**config.mk**
```make
export PLATFORM = ihp-sg13g2
export DESIGN_NAME = scirc_y_packer
export DESIGN_NICKNAME = d
export VERILOG_FILES = /design/src/rtl/scirc_pkg.sv /design/src/rtl/scirc_fifo.sv /design/src/rtl/scirc_y_packer.sv
export SDC_FILE = /design/constraint.sdc
export NUM_CORES = 1
export LEC_CHECK = 0
export BUFFER_PORTS_ARGS = -buffer_cell sg13g2_buf_2
export CORE_MARGIN = 17
export CORE_UTILIZATION = 35
export CTS_CLUSTER_SIZE = 8
export DETAILED_ROUTE_END_ITERATION = 6
export PLACE_DENSITY_LB_ADDON = 0.05
export REMOVE_ABC_BUFFERS = 1
export SLEW_MARGIN = 0
export SYNTH_ARGS = -nofsm -noshare
export SYNTH_HDL_FRONTEND = slang
export SYNTH_HIERARCHICAL = 1
export SYNTH_SLANG_ARGS = --single-unit
```
**constraint.sdc**
```tcl
create_clock -name clk_i -period 2.4 [get_ports clk_i]
set_input_delay 0 -clock clk_i [delete_from_list [all_inputs] [get_ports clk_i]]
set_output_delay 0 -clock clk_i [all_outputs]
set_load 0.05 [all_outputs]
```
**src/rtl/scirc_pkg.sv**
```systemverilog
// scirc_pkg: shared defaults and packer FSM state type for the scirc y_out packer.
package scirc_pkg;
  localparam int SCIRC_WORD_W = 8;
  localparam int SCIRC_FIFO_DEPTH = 4;
  typedef enum logic {IDLE, FILL} pack_state_e;
endpackage

```
**src/rtl/scirc_fifo.sv**
```systemverilog
// scirc_fifo: generic synchronous FIFO with explicit occupancy counter; head reads 0 when empty.
module scirc_fifo #(
  parameter int W = 8,
  parameter int DEPTH = 4
) (
  input  logic                     clk_i,
  input  logic                     rst_i,
  input  logic                     push_i,
  input  logic                     pop_i,
  input  logic [W-1:0]             data_i,
  output logic [W-1:0]             data_o,
  output logic                     full_o,
  output logic                     empty_o,
  output logic [$clog2(DEPTH):0]   count_o
);
  localparam int AW = $clog2(DEPTH);
  logic [W-1:0] mem_q [DEPTH];
  logic [W-1:0] mem_d [DEPTH];
  logic [AW-1:0] rd_q, rd_d, wr_q, wr_d;
  logic [AW:0] cnt_q, cnt_d;
  logic do_push, do_pop;
  assign empty_o = cnt_q == '0;
  assign full_o = cnt_q == (AW+1)'(DEPTH);
  assign count_o = cnt_q;
  assign data_o = empty_o ? '0 : mem_q[rd_q];
  // A pop frees the slot a same-edge push into a full FIFO needs.
  always_comb begin
    do_pop = pop_i && !empty_o;
    do_push = push_i && (!full_o || do_pop);
    mem_d = mem_q;
    if (do_push) mem_d[wr_q] = data_i;
    wr_d = do_push ? wr_q + AW'(1) : wr_q;
    rd_d = do_pop ? rd_q + AW'(1) : rd_q;
    cnt_d = cnt_q + (AW+1)'(do_push) - (AW+1)'(do_pop);
  end
  always_ff @(posedge clk_i) begin
    mem_q <= mem_d;
    if (rst_i) begin
      rd_q <= '0;
      wr_q <= '0;
      cnt_q <= '0;
    end else begin
      rd_q <= rd_d;
      wr_q <= wr_d;
      cnt_q <= cnt_d;
    end
  end
endmodule

```
**src/rtl/scirc_y_packer.sv**
```systemverilog
// scirc_y_packer: packs the scirc528 y_out bit stream LSB-first into words and queues them for a host.
// Optional SCIRC_Y_PACKER_PARITY_EN stores each word's even parity and exposes it on parity_o.
module scirc_y_packer
  import scirc_pkg::*;
#(
  parameter int WORD_W = SCIRC_WORD_W,
  parameter int DEPTH = SCIRC_FIFO_DEPTH
) (
  input  logic                     clk_i,
  input  logic                     rst_i,
  input  logic                     y_i,
  input  logic                     y_valid_i,
  output logic [WORD_W-1:0]        word_o,
  output logic                     word_valid_o,
  input  logic                     word_ready_i,
  output logic [$clog2(DEPTH):0]   count_o,
`ifdef SCIRC_Y_PACKER_PARITY_EN
  output logic                     parity_o,
`endif
  output logic                     overflow_o
);
  localparam int CW = $clog2(WORD_W);
`ifdef SCIRC_Y_PACKER_PARITY_EN
  localparam int FW = WORD_W + 1;
`else
  localparam int FW = WORD_W;
`endif
  pack_state_e state_q, state_d;
  logic [WORD_W-1:0] shift_q, shift_d, word_d;
  logic [CW-1:0] cnt_q, cnt_d;
  logic overflow_q, overflow_d;
  logic last, full, empty, pop;
  logic [FW-1:0] push_data, head;
  // The completing bit is merged combinationally so the whole word pushes on its final edge.
  always_comb begin
    word_d = shift_q;
    word_d[cnt_q] = y_i;
    last = y_valid_i && cnt_q == CW'(WORD_W - 1);
    pop = word_valid_o && word_ready_i;
    shift_d = !y_valid_i ? shift_q : last ? '0 : word_d;
    cnt_d = !y_valid_i ? cnt_q : last ? '0 : cnt_q + CW'(1);
    state_d = !y_valid_i ? state_q : last ? IDLE : FILL;
    overflow_d = overflow_q | (last && full && !pop);
  end
`ifdef SCIRC_Y_PACKER_PARITY_EN
  assign push_data = {^word_d, word_d};
  assign parity_o = head[WORD_W];
`else
  assign push_data = word_d;
`endif
  assign word_o = head[WORD_W-1:0];
  assign word_valid_o = !empty;
  assign overflow_o = overflow_q;
  scirc_fifo #(.W(FW), .DEPTH(DEPTH)) u_fifo (
    .clk_i   (clk_i),
    .rst_i   (rst_i),
    .push_i  (last),
    .pop_i   (pop),
    .data_i  (push_data),
    .data_o  (head),
    .full_o  (full),
    .empty_o (empty),
    .count_o (count_o)
  );
  always_ff @(posedge clk_i) begin
    if (rst_i) begin
      state_q <= IDLE;
      shift_q <= '0;
      cnt_q <= '0;
      overflow_q <= 1'b0;
    end else begin
      state_q <= state_d;
      shift_q <= shift_d;
      cnt_q <= cnt_d;
      overflow_q <= overflow_d;
    end
  end
endmodule

```
==> impl_metrics.csv, run 1 <==
group,metric,value,unit
setup_path,startpoint_type,"register",
setup_path,critical_path.cell_chain,"nor3_1 -> nor2b_1 -> nand2b_1 -> o21ai_1 -> nand3b_1 -> mux2_1",
pwr,seqPwrFrac,74.7,%
placement,dp_cells,295,
setup_path,cp_num_buf_inv,0,
min_path,hold_start,"y_valid_i",
clock_network,cts_buffer_depth,2,
min_path,min_path_cells,3,
setup_path,critPathMaxStageDelay,0.47,ns
finish,multi_input_area,2100,um2
setup_path,critPathSlowestCell,"nand3b_1",
global_route,grt_pass1_vias,1870,
pwr,p_per_area,284,nW/um2
setup_path,reg2reg_to,"u_fifo/mem_q[25]",
clock_network,cts_tree,"done",
sta,setup_viol,0,
clock_network,clockRootBuffer,"buf_4",
drt,first_pass_iters,4,
clock_network,hold_buffers,1,
setup_path,crit_path_max_fanout,8,
clock_network,cts_resized,0,
pwr,comb_power_share,3.6,%
sta,finalCriticalPeriod,1.49,ns
die,die_h,153,um
die,chipWidth,153,um
yosys,syn-cell-area,4920,um2
setup_path,rr_startpoint,"u_fifo/count_o[2]",
drt,routed_wl,7540,um
finish,fill_cells,840,
setup_path,end_kind,"register",
clock_network,cts.clk_slew.worst_paths,0.05,ns
global_route,grt_antenna_before_repair,0,
yosys,yosysWarnings,4,
global_route,grt_overflow,0,
die,initial_utilization,36.7,%
sta,slew_headroom,79.7,%
pwr,clkPwrFrac,21.7,%
setup_path,r2r_cells,6,
global_route,grt_pass1_wl,12200,um
flow_run,max-cap-violations,0,
die,ioPinCount,18,
sta,worstMarginPinSlew,0.510,ns
drt,wl_per_cell,24.3,um
sta,hold_viol,0,
min_path,holdPathEnd,"shift_q[4]",
placement,gp_congestion,0.453,
drt,first_iter_violations,59,
clock_network,cts_buffers,9,
yosys,synth_cell_types,34,
pwr,p_int,0.00132,W
yosys,syn_inst,226,
global_route,grt_use_total,4.74,%
finish,drive_gt1_share,11.6,%
sta,skew,0.00520,ns
setup_path,worstSetupPathType,"register to register",
yosys,synth-seq-cells,51,
finish,final_nets,312,
sta,setup_tns,0,ns
setup_path,path_delay_family,"simple AND/OR/NAND/NOR gates",
drt,ant_nets,0,
sta,rsz0062_at_grt,"no",
yosys,synth.avg_cell_area,21.8,um2
die,tap_cells,0,
drt,dr_total_vias,1679,
global_route,grt_max_degree,9,
finish,area_growth,10.9,%
pwr,p_leak,512,nW
clock_network,htree_levels,3,
pwr,ir_drop,3.81,mV
placement,port_buffers,17,
drt,drcViolationCount,0,
finish,seq_area,2500,um2
yosys,seq_area_frac_synth,50.8,%
clock_network,post-cts-setup-buffers,0,
outcome,status,"complete, no violations",
clock_network,cts.sinks,51,
sta,fin_crit_sh,62.2,%
min_path,hp-class,"input pin to register",
die,coreArea,13400,um2
setup_path,crit_arrival,1.61,ns
drt,viasPerCell,5.42,
pwr,sw_frac_of_total,14.9,%
sta,fmax,670,MHz
die,floorplan.rows,30,
setup_path,worst_ep_required_time,2.52,ns
pwr,p_sw,0.000231,W
sta,final_max_slew_viol_count,0,
setup_path,reg2reg_slack,0.91,ns
finish,n_antenna_cell,0,
placement,hpwl,5660,um
finish,stdcell_count,310,
die,dieArea,23300,um2
clock_network,clkLatencyLatePin,0.24,ns
sta,drv_fanout,0,
==> registers in the layout, indices dropped and copies added (netlist names) <==
name,cells
u_fifo/mem_q,32
u_fifo/count_o,3
u_fifo/wr_q,2
shift_q,8
cnt_q,3
overflow_o,1
u_fifo/rd_q,2
==> worst reg2reg max path, stage by stage, from the launching register on <==
cell      delay [ns]
dfrbpq_1        0.26
nor3_1          0.12
nor2b_1         0.09
nand2b_1        0.10
o21ai_1         0.11
nand3b_1        0.47
mux2_1          0.23
==> synthesized netlist by cell type (all sizes together) <==
cell type / number / area (um2)
or2: 3 / 32.7
and2: 2 / 18.1
or4: 1 / 14.5
nand4: 1 / 10.9
a21oi: 6 / 54.4
nor4: 2 / 21.8
and3: 1 / 12.7
inv: 8 / 45.4
dfrbpq: 51 / 2500
buf: 13 / 263
mux4: 8 / 305
nand2b: 7 / 63.5
nor2b: 19 / 172
and4: 2 / 32.7
tiehi: 2 / 14.5
o21ai: 8 / 72.6
a221oi: 1 / 14.5
nand3: 6 / 54.4
nor3: 6 / 68.9
mux2: 42 / 762
or3: 1 / 12.7
nand2: 3 / 21.8
nor2: 16 / 123
a21o: 2 / 25.4
xor2: 2 / 29.0
xnor2: 6 / 87.1
nand3b: 7 / 88.9
==> worst max-delay path by stage <==
stage / to / from / cells after the start / slack, ns
2_1_floorplan: u_fifo/mem_q[24] / u_fifo/count_o[0] / 6 / 0.54
3_3_place_gp: u_fifo/mem_q[30] / u_fifo/count_o[2] / 6 / 0.94
3_5_place_dp: u_fifo/mem_q[24] / u_fifo/count_o[2] / 6 / 0.89
4_1_cts: u_fifo/mem_q[24] / u_fifo/count_o[2] / 6 / 0.88
5_1_grt: u_fifo/mem_q[25] / u_fifo/count_o[0] / 6 / 0.75
6_report: u_fifo/mem_q[25] / u_fifo/count_o[2] / 6 / 0.91
==> cell families after synthesis <==
logic type / count (synthesis) / synth area share, %
simple gates: 77 / 15.2
flops: 51 / 50.8
mux: 50 / 21.7
buf+inv: 21 / 6.27
compound gates: 17 / 3.39
xor+xnor: 8 / 2.36
other cells: 2 / 0.295
==> metrics by stage <==
stage	total power, W	setup slack [ns]	instance area, um2	hold WS [ns]	util (%)
finish	0.00155	0.908	5460	0.0672	40.8
global placement	0.00123	0.935	5280	0.190	39.5
floorplan	0.00121	0.541	5010	0.0527	-
detailed placement	0.00123	0.888	5280	0.186	39.5
global route	0.00161	0.747	5460	0.0595	40.8
CTS	0.00156	0.881	5460	0.0584	40.8
==> power by group through the flow <==
| stage | clock [W] | sequential, W | combinational [W] |
|---|---|---|---|
| 4_1_cts | 0.000351 | 0.00116 | 0.0000558 |
| 3_3_place_gp | 0 | 0.00117 | 0.0000556 |
| 6_report | 0.000337 | 0.00116 | 0.0000560 |
| 5_1_grt | 0.000387 | 0.00115 | 0.0000648 |
| 2_1_floorplan | 0 | 0.00118 | 0.0000332 |
| 3_5_place_dp | 0 | 0.00117 | 0.0000547 |
==> routing by layer <==
layer	GRT usage (%)	wire (um)
Metal4	0	15
Metal3	8.03	3510
Metal5	0	0
Metal2	11.3	4010
==> cell type report <==
cell class,instances,area share [%]
Timing Repair Buffer,34,5.25
Inverter,8,0.831
Tie cell,51,6.78
Clock inverter,5,0.499
Clock buffer,9,2.39
Multi-Input combinational cell,152,38.5
Sequential cell,51,45.8
==> layout by cell type, fill, tap and decap left out, drive strengths merged, types with 8 or more instances in the layout <==
cell    netlist  final
dfrbpq       51     51
tiehi         2     51
mux2         42     42
buf          13     42
nor2b        19     19
nor2         16     16
inv           8     13
o21ai         8      8
mux4          8      8
Power figures use the tool's default switching activity.
==> run 2: changes to the inputs <==
==> constraint.sdc (replaced) <==
create_clock -name clk_i -period 1.41 [get_ports clk_i]
set_input_delay 0 -clock clk_i [delete_from_list [all_inputs] [get_ports clk_i]]
set_output_delay 0 -clock clk_i [all_outputs]
set_load 0.05 [all_outputs]
==> impl_metrics.csv, run 2 (synthesis results as in run 1) <==
group,metric,value,unit
sta,drv_fanout,0,
outcome,status,"complete, no violations",
pwr,p_sw,0.000395,W
min_path,hp-class,"input pin to register",
setup_path,path_delay_family,"simple AND/OR/NAND/NOR gates",
sta,slew_headroom,89.6,%
sta,final_max_slew_viol_count,0,
die,tap_cells,0,
pwr,ir_drop,6.98,mV
clock_network,cts_tree,"done",
sta,worstMarginPinSlew,0.260,ns
pwr,clkPwrFrac,21.7,%
placement,hpwl,5510,um
drt,ant_nets,0,
finish,fill_cells,851,
die,floorplan.rows,30,
global_route,grt_use_total,4.72,%
pwr,p_per_area,475,nW/um2
clock_network,cts_buffers,9,
sta,hold_slack,0.0813,ns
setup_path,crit_arrival,1.37,ns
drt,first_iter_violations,41,
finish,seq_area,2500,um2
sta,rsz0062_at_grt,"no",
die,ioPinCount,18,
finish,area_growth,12.9,%
placement,port_buffers,17,
placement,gp_congestion,0.454,
sta,setup_tns,0,ns
setup_path,critPathMaxStageDelay,0.26,ns
drt,drcViolationCount,0,
pwr,fin_total_pwr,0.00264,W
setup_path,critical_path.cell_chain,"and4_2 -> and2_1 -> o21ai_1 -> nor2_2 -> buf_4 -> mux2_1",
die,coreArea,13400,um2
clock_network,htree_levels,3,
sta,fmax,801,MHz
setup_path,critPathSlowestCell,"and4_2",
sta,finalCriticalPeriod,1.25,ns
clock_network,cts_resized,0,
finish,reg_top3,"u_fifo/mem_q x32, shift_q x8",
finish,final_nets,320,
sta,setup_viol,0,
sta,fin_crit_sh,88.6,%
drt,wl_metal2,3720,um
finish,n_antenna_cell,0,
setup_path,worst_ep_required_time,1.53,ns
drt,first_pass_iters,4,
finish,final_cell_mix,"dfrbpq_1 (51), tiehi (51), mux2_1 (42), nor2b_1 (19)",
drt,dr_total_vias,1699,
setup_path,worstSetupPathType,"register to register",
pwr,p_leak,505,nW
setup_path,startpoint_type,"register",
drt,routed_wl,7460,um
die,die_h,153,um
global_route,grt_antenna_before_repair,0,
drt,wl_metal4,44,um
clock_network,clockRootBuffer,"buf_4",
sta,skew,0.00455,ns
global_route,grt_overflow,0,
global_route,grt_pass1_wl,12300,um
setup_path,cp_num_buf_inv,1,
finish,largest_reg_flops,32,
pwr,comb_power_share,3.7,%
pwr,seqPwrFrac,74.6,%
drt,viasPerCell,5.34,
drt,route.metal3.wl,3690,um
finish,drive_gt1_share,12.9,%
sta,hold_viol,0,
drt,wl_per_cell,23.4,um
placement,dp_slack,0.0932,ns
setup_path,end_kind,"register",
global_route,grt_pass1_vias,1933,
die,chipWidth,153,um
finish,finish.utilization,41.5,%
die,dieArea,23300,um2
pwr,sw_frac_of_total,15.0,%
pwr,p_int,0.00224,W
clock_network,cts_buffer_depth,2,
clock_network,cts.clk_slew.worst_paths,0.05,ns
finish,multi_input_area,2100,um2
global_route,grt_max_degree,9,
flow_run,max-cap-violations,0,
finish,regMostFlops,"u_fifo/mem_q",
clock_network,cts.sinks,51,
die,initial_utilization,36.7,%
clock_network,clkLatencyLatePin,0.23,ns
setup_path,crit_path_max_fanout,8,
sta,setup_ws,0.161,ns
-- run 2: changes by cell type in the layout (fill, tap and decap cells not counted), sizes merged --
cell / previous run / this run
buf: 42 / 49
dlygate4sd3: 1 / 2
-- run 2: area by class of cell --
type	instances	area share [%]
Clock buffer	9	2.35
Clock inverter	5	0.490
Inverter	8	0.816
Multi-Input combinational cell	152	37.8
Sequential cell	51	45.0
Tie cell	51	6.66
Timing Repair Buffer	42	6.92
-- run 2: path summary, 6_finish.rpt --
path,from,to,slack (ns),cells after the start
worst max-delay path,cnt_q[1],u_fifo/mem_q[19],0.16,6
worst min-delay path,y_i,shift_q[0],0.08,4
worst max register to register,cnt_q[1],u_fifo/mem_q[19],0.16,6
worst min register to register,shift_q[7],shift_q[7],0.28,1
-- run 2: metal layers --
layer	part of all wire (%)	track usage, %	vias to the layer above
Metal5	0	0	-
Metal4	0.59	0	0
Metal3	49	8.27	9
Metal2	50	10.9	721
Metal1	-	-	969
-- run 2: worst reg2reg max path: cells and delay by family (launching register included) --
family | cells | stage delay [ns]
multiplexers | 1 | 0.18
AND/OR/NAND/NOR | 3 | 0.44
buffers and inverters | 1 | 0.15
AO/OA/AOI/OAI | 1 | 0.12
flip-flops | 1 | 0.24
-- run 2: repair_timing --
action / in CTS / in global routing
setup endpoints to repair: 0 / 8
setup buffers: 0 / 1
hold endpoints to repair: 3 / 0
hold buffers: 2 / 0
-- run 2: metrics by stage --
step | instance area [um2] | instances
2_1_floorplan | 5010 | 262
3_3_place_gp | 5350 | 301
3_5_place_dp | 5350 | 301
4_1_cts | 5540 | 317
5_1_grt | 5560 | 318
6_report | 5560 | 318
-- run 2: power groups by stage --
stage           logic, W  clock network, W  registers, W
2_1_floorplan  0.0000565                 0       0.00200
3_3_place_gp   0.0000960                 0       0.00200
3_5_place_dp   0.0000950                 0       0.00200
4_1_cts        0.0000985          0.000610       0.00197
5_1_grt         0.000114          0.000673       0.00196
6_report       0.0000980          0.000574       0.00197
==> run 3: changes to the inputs <==
--- a/config.mk
+++ b/config.mk
@@ -6,6 +6,7 @@
 export NUM_CORES = 1
 export LEC_CHECK = 0
 export BUFFER_PORTS_ARGS = -buffer_cell sg13g2_buf_2
+export CORE_ASPECT_RATIO = 0.5
 export CORE_MARGIN = 17
 export CORE_UTILIZATION = 35
 export CTS_CLUSTER_SIZE = 8
==> impl_metrics.csv, run 3 (synthesis results as in run 1) <==
group,metric,value,unit
outcome,status,"complete, no violations",
finish,area_growth,14.5,%
drt,dr_total_vias,1754,
global_route,grt_pass1_vias,1947,
pwr,fin_total_pwr,0.00292,W
die,die_h,118,um
drt,wl_per_cell,25.3,um
drt,viasPerCell,5.52,
drt,routed_wl,8050,um
placement,hpwl,5830,um
clock_network,clkLatencyLatePin,0.18,ns
finish,regMostFlops,"u_fifo/mem_q",
placement,dp_slack,0.0380,ns
sta,setup_ws,0.162,ns
sta,slew_headroom,88.6,%
die,floorplan.rows,21,
pwr,p_leak,497,nW
setup_path,startpoint_type,"register",
sta,fmax,801,MHz
finish,fill_cells,816,
global_route,grt_antenna_before_repair,0,
clock_network,cts.sinks,51,
clock_network,cts_buffer_depth,2,
pwr,ir_drop,3.32,mV
finish,n_antenna_cell,0,
sta,finalCriticalPeriod,1.25,ns
finish,multi_input_area,2100,um2
finish,final_area,5630,um2
clock_network,htree_levels,3,
global_route,grt_max_degree,9,
finish,final_nets,320,
die,dieArea,23800,um2
sta,skew,0.00351,ns
finish,final_cell_mix,"dfrbpq_1 (51), tiehi (51), mux2_1 (42), buf_2 (19)",
setup_path,crit_arrival,1.28,ns
die,initial_utilization,37.1,%
clock_network,cts.clk_slew.worst_paths,0.03,ns
setup_path,crit_path_max_fanout,7,
clock_network,clockRootBuffer,"buf_8",
drt,ant_nets,0,
sta,rsz0062_at_grt,"no",
placement,place_area,5360,um2
sta,drv_fanout,0,
drt,first_pass_iters,4,
finish,reg_top3,"u_fifo/mem_q x32, shift_q x8",
finish,finish.utilization,42.5,%
setup_path,worst_ep_required_time,1.44,ns
clock_network,cts_tree,"done",
finish,largest_reg_flops,32,
global_route,grt_overflow,0,
global_route,grt_use_total,4.74,%
sta,hold_viol,0,
finish,seq_area,2500,um2
die,ioPinCount,18,
setup_path,worstSetupPathType,"register to register",
drt,wl_metal4,49,um
clock_network,cts_buffers,9,
finish,drive_gt1_share,13.5,%
sta,hold_slack,0.0546,ns
die,coreArea,13300,um2
drt,drcViolationCount,0,
flow_run,max-cap-violations,0,
pwr,p_per_area,519,nW/um2
setup_path,end_kind,"register",
sta,worstMarginPinSlew,0.285,ns
placement,port_buffers,17,
drt,wl_metal2,3850,um
min_path,hp-class,"input pin to register",
die,chipWidth,202,um
placement,gp_congestion,0.455,
drt,first_iter_violations,81,
global_route,grt_pass1_wl,12600,um
sta,fin_crit_sh,88.5,%
sta,final_max_slew_viol_count,0,
die,tap_cells,0,
sta,setup_viol,0,
drt,route.metal3.wl,4150,um
## run 3: cell types whose count changed in the layout (fill, tap and decap cells not counted)
cell           previous run  this run
buf_8                     0         9
buf_4                    13         4
dlygate4sd3_1             2         1
buf_2                    18        19
nor2b_1                  19        18
nor2b_2                   0         1
## run 3: cell type report
cell class / count / area share (%)
clock buffers: 9 / 3.77
clock inverters: 5 / 0.483
inverters: 8 / 0.805
multi-input cells: 152 / 37.3
flip-flops and latches: 51 / 44.3
tie cells: 51 / 6.57
repair buffers: 42 / 6.70
## run 3: worst paths after layout
kind         startpoint                 to  slack [ns]  depth (start not counted)
max            cnt_q[0]  u_fifo/count_o[1]        0.16                          5
min           y_valid_i           cnt_q[0]        0.05                          3
max reg2reg    cnt_q[0]  u_fifo/count_o[1]        0.16                          5
min reg2reg  shift_q[7]         shift_q[7]        0.27                          1
## run 3: critical path, cell delays in order, from the launching register on
cell and delay (ns):
dfrbpq_1 0.23, and4_2 0.24, buf_1 0.16, nor2b_2 0.18, a221oi_1 0.12, nor4_1 0.17
## run 3: where the power goes
part	internal [W]	switching, W
sequential	0.00197	0.00000464
clock	0.000481	0.000365
combinational	0.0000362	0.0000665
total	0.00249	0.000436
## run 3: per-stage QoR
stage               setup TNS, ns  instances
floorplan                  -12.59        262
global placement                0        302
detailed placement              0        302
CTS                             0        317
global route                    0        318
finish                          0        318
## run 3: layer usage
metal | vias to the layer above | share of wire (%) | GRT usage (%)
Metal4 | 0 | 0.61 | 0
Metal2 | 773 | 48 | 10.3
Metal1 | 969 | - | -
Metal5 | - | 0 | 0
Metal3 | 12 | 52 | 8.80
## run 3: repair_timing
item | CTS | global route
hold buffers | 1 | 0
setup buffers | 0 | 1
endpoints found under the hold margin | 3 | 0
gates resized for setup | 0 | 1
setup endpoints to repair | 0 | 9
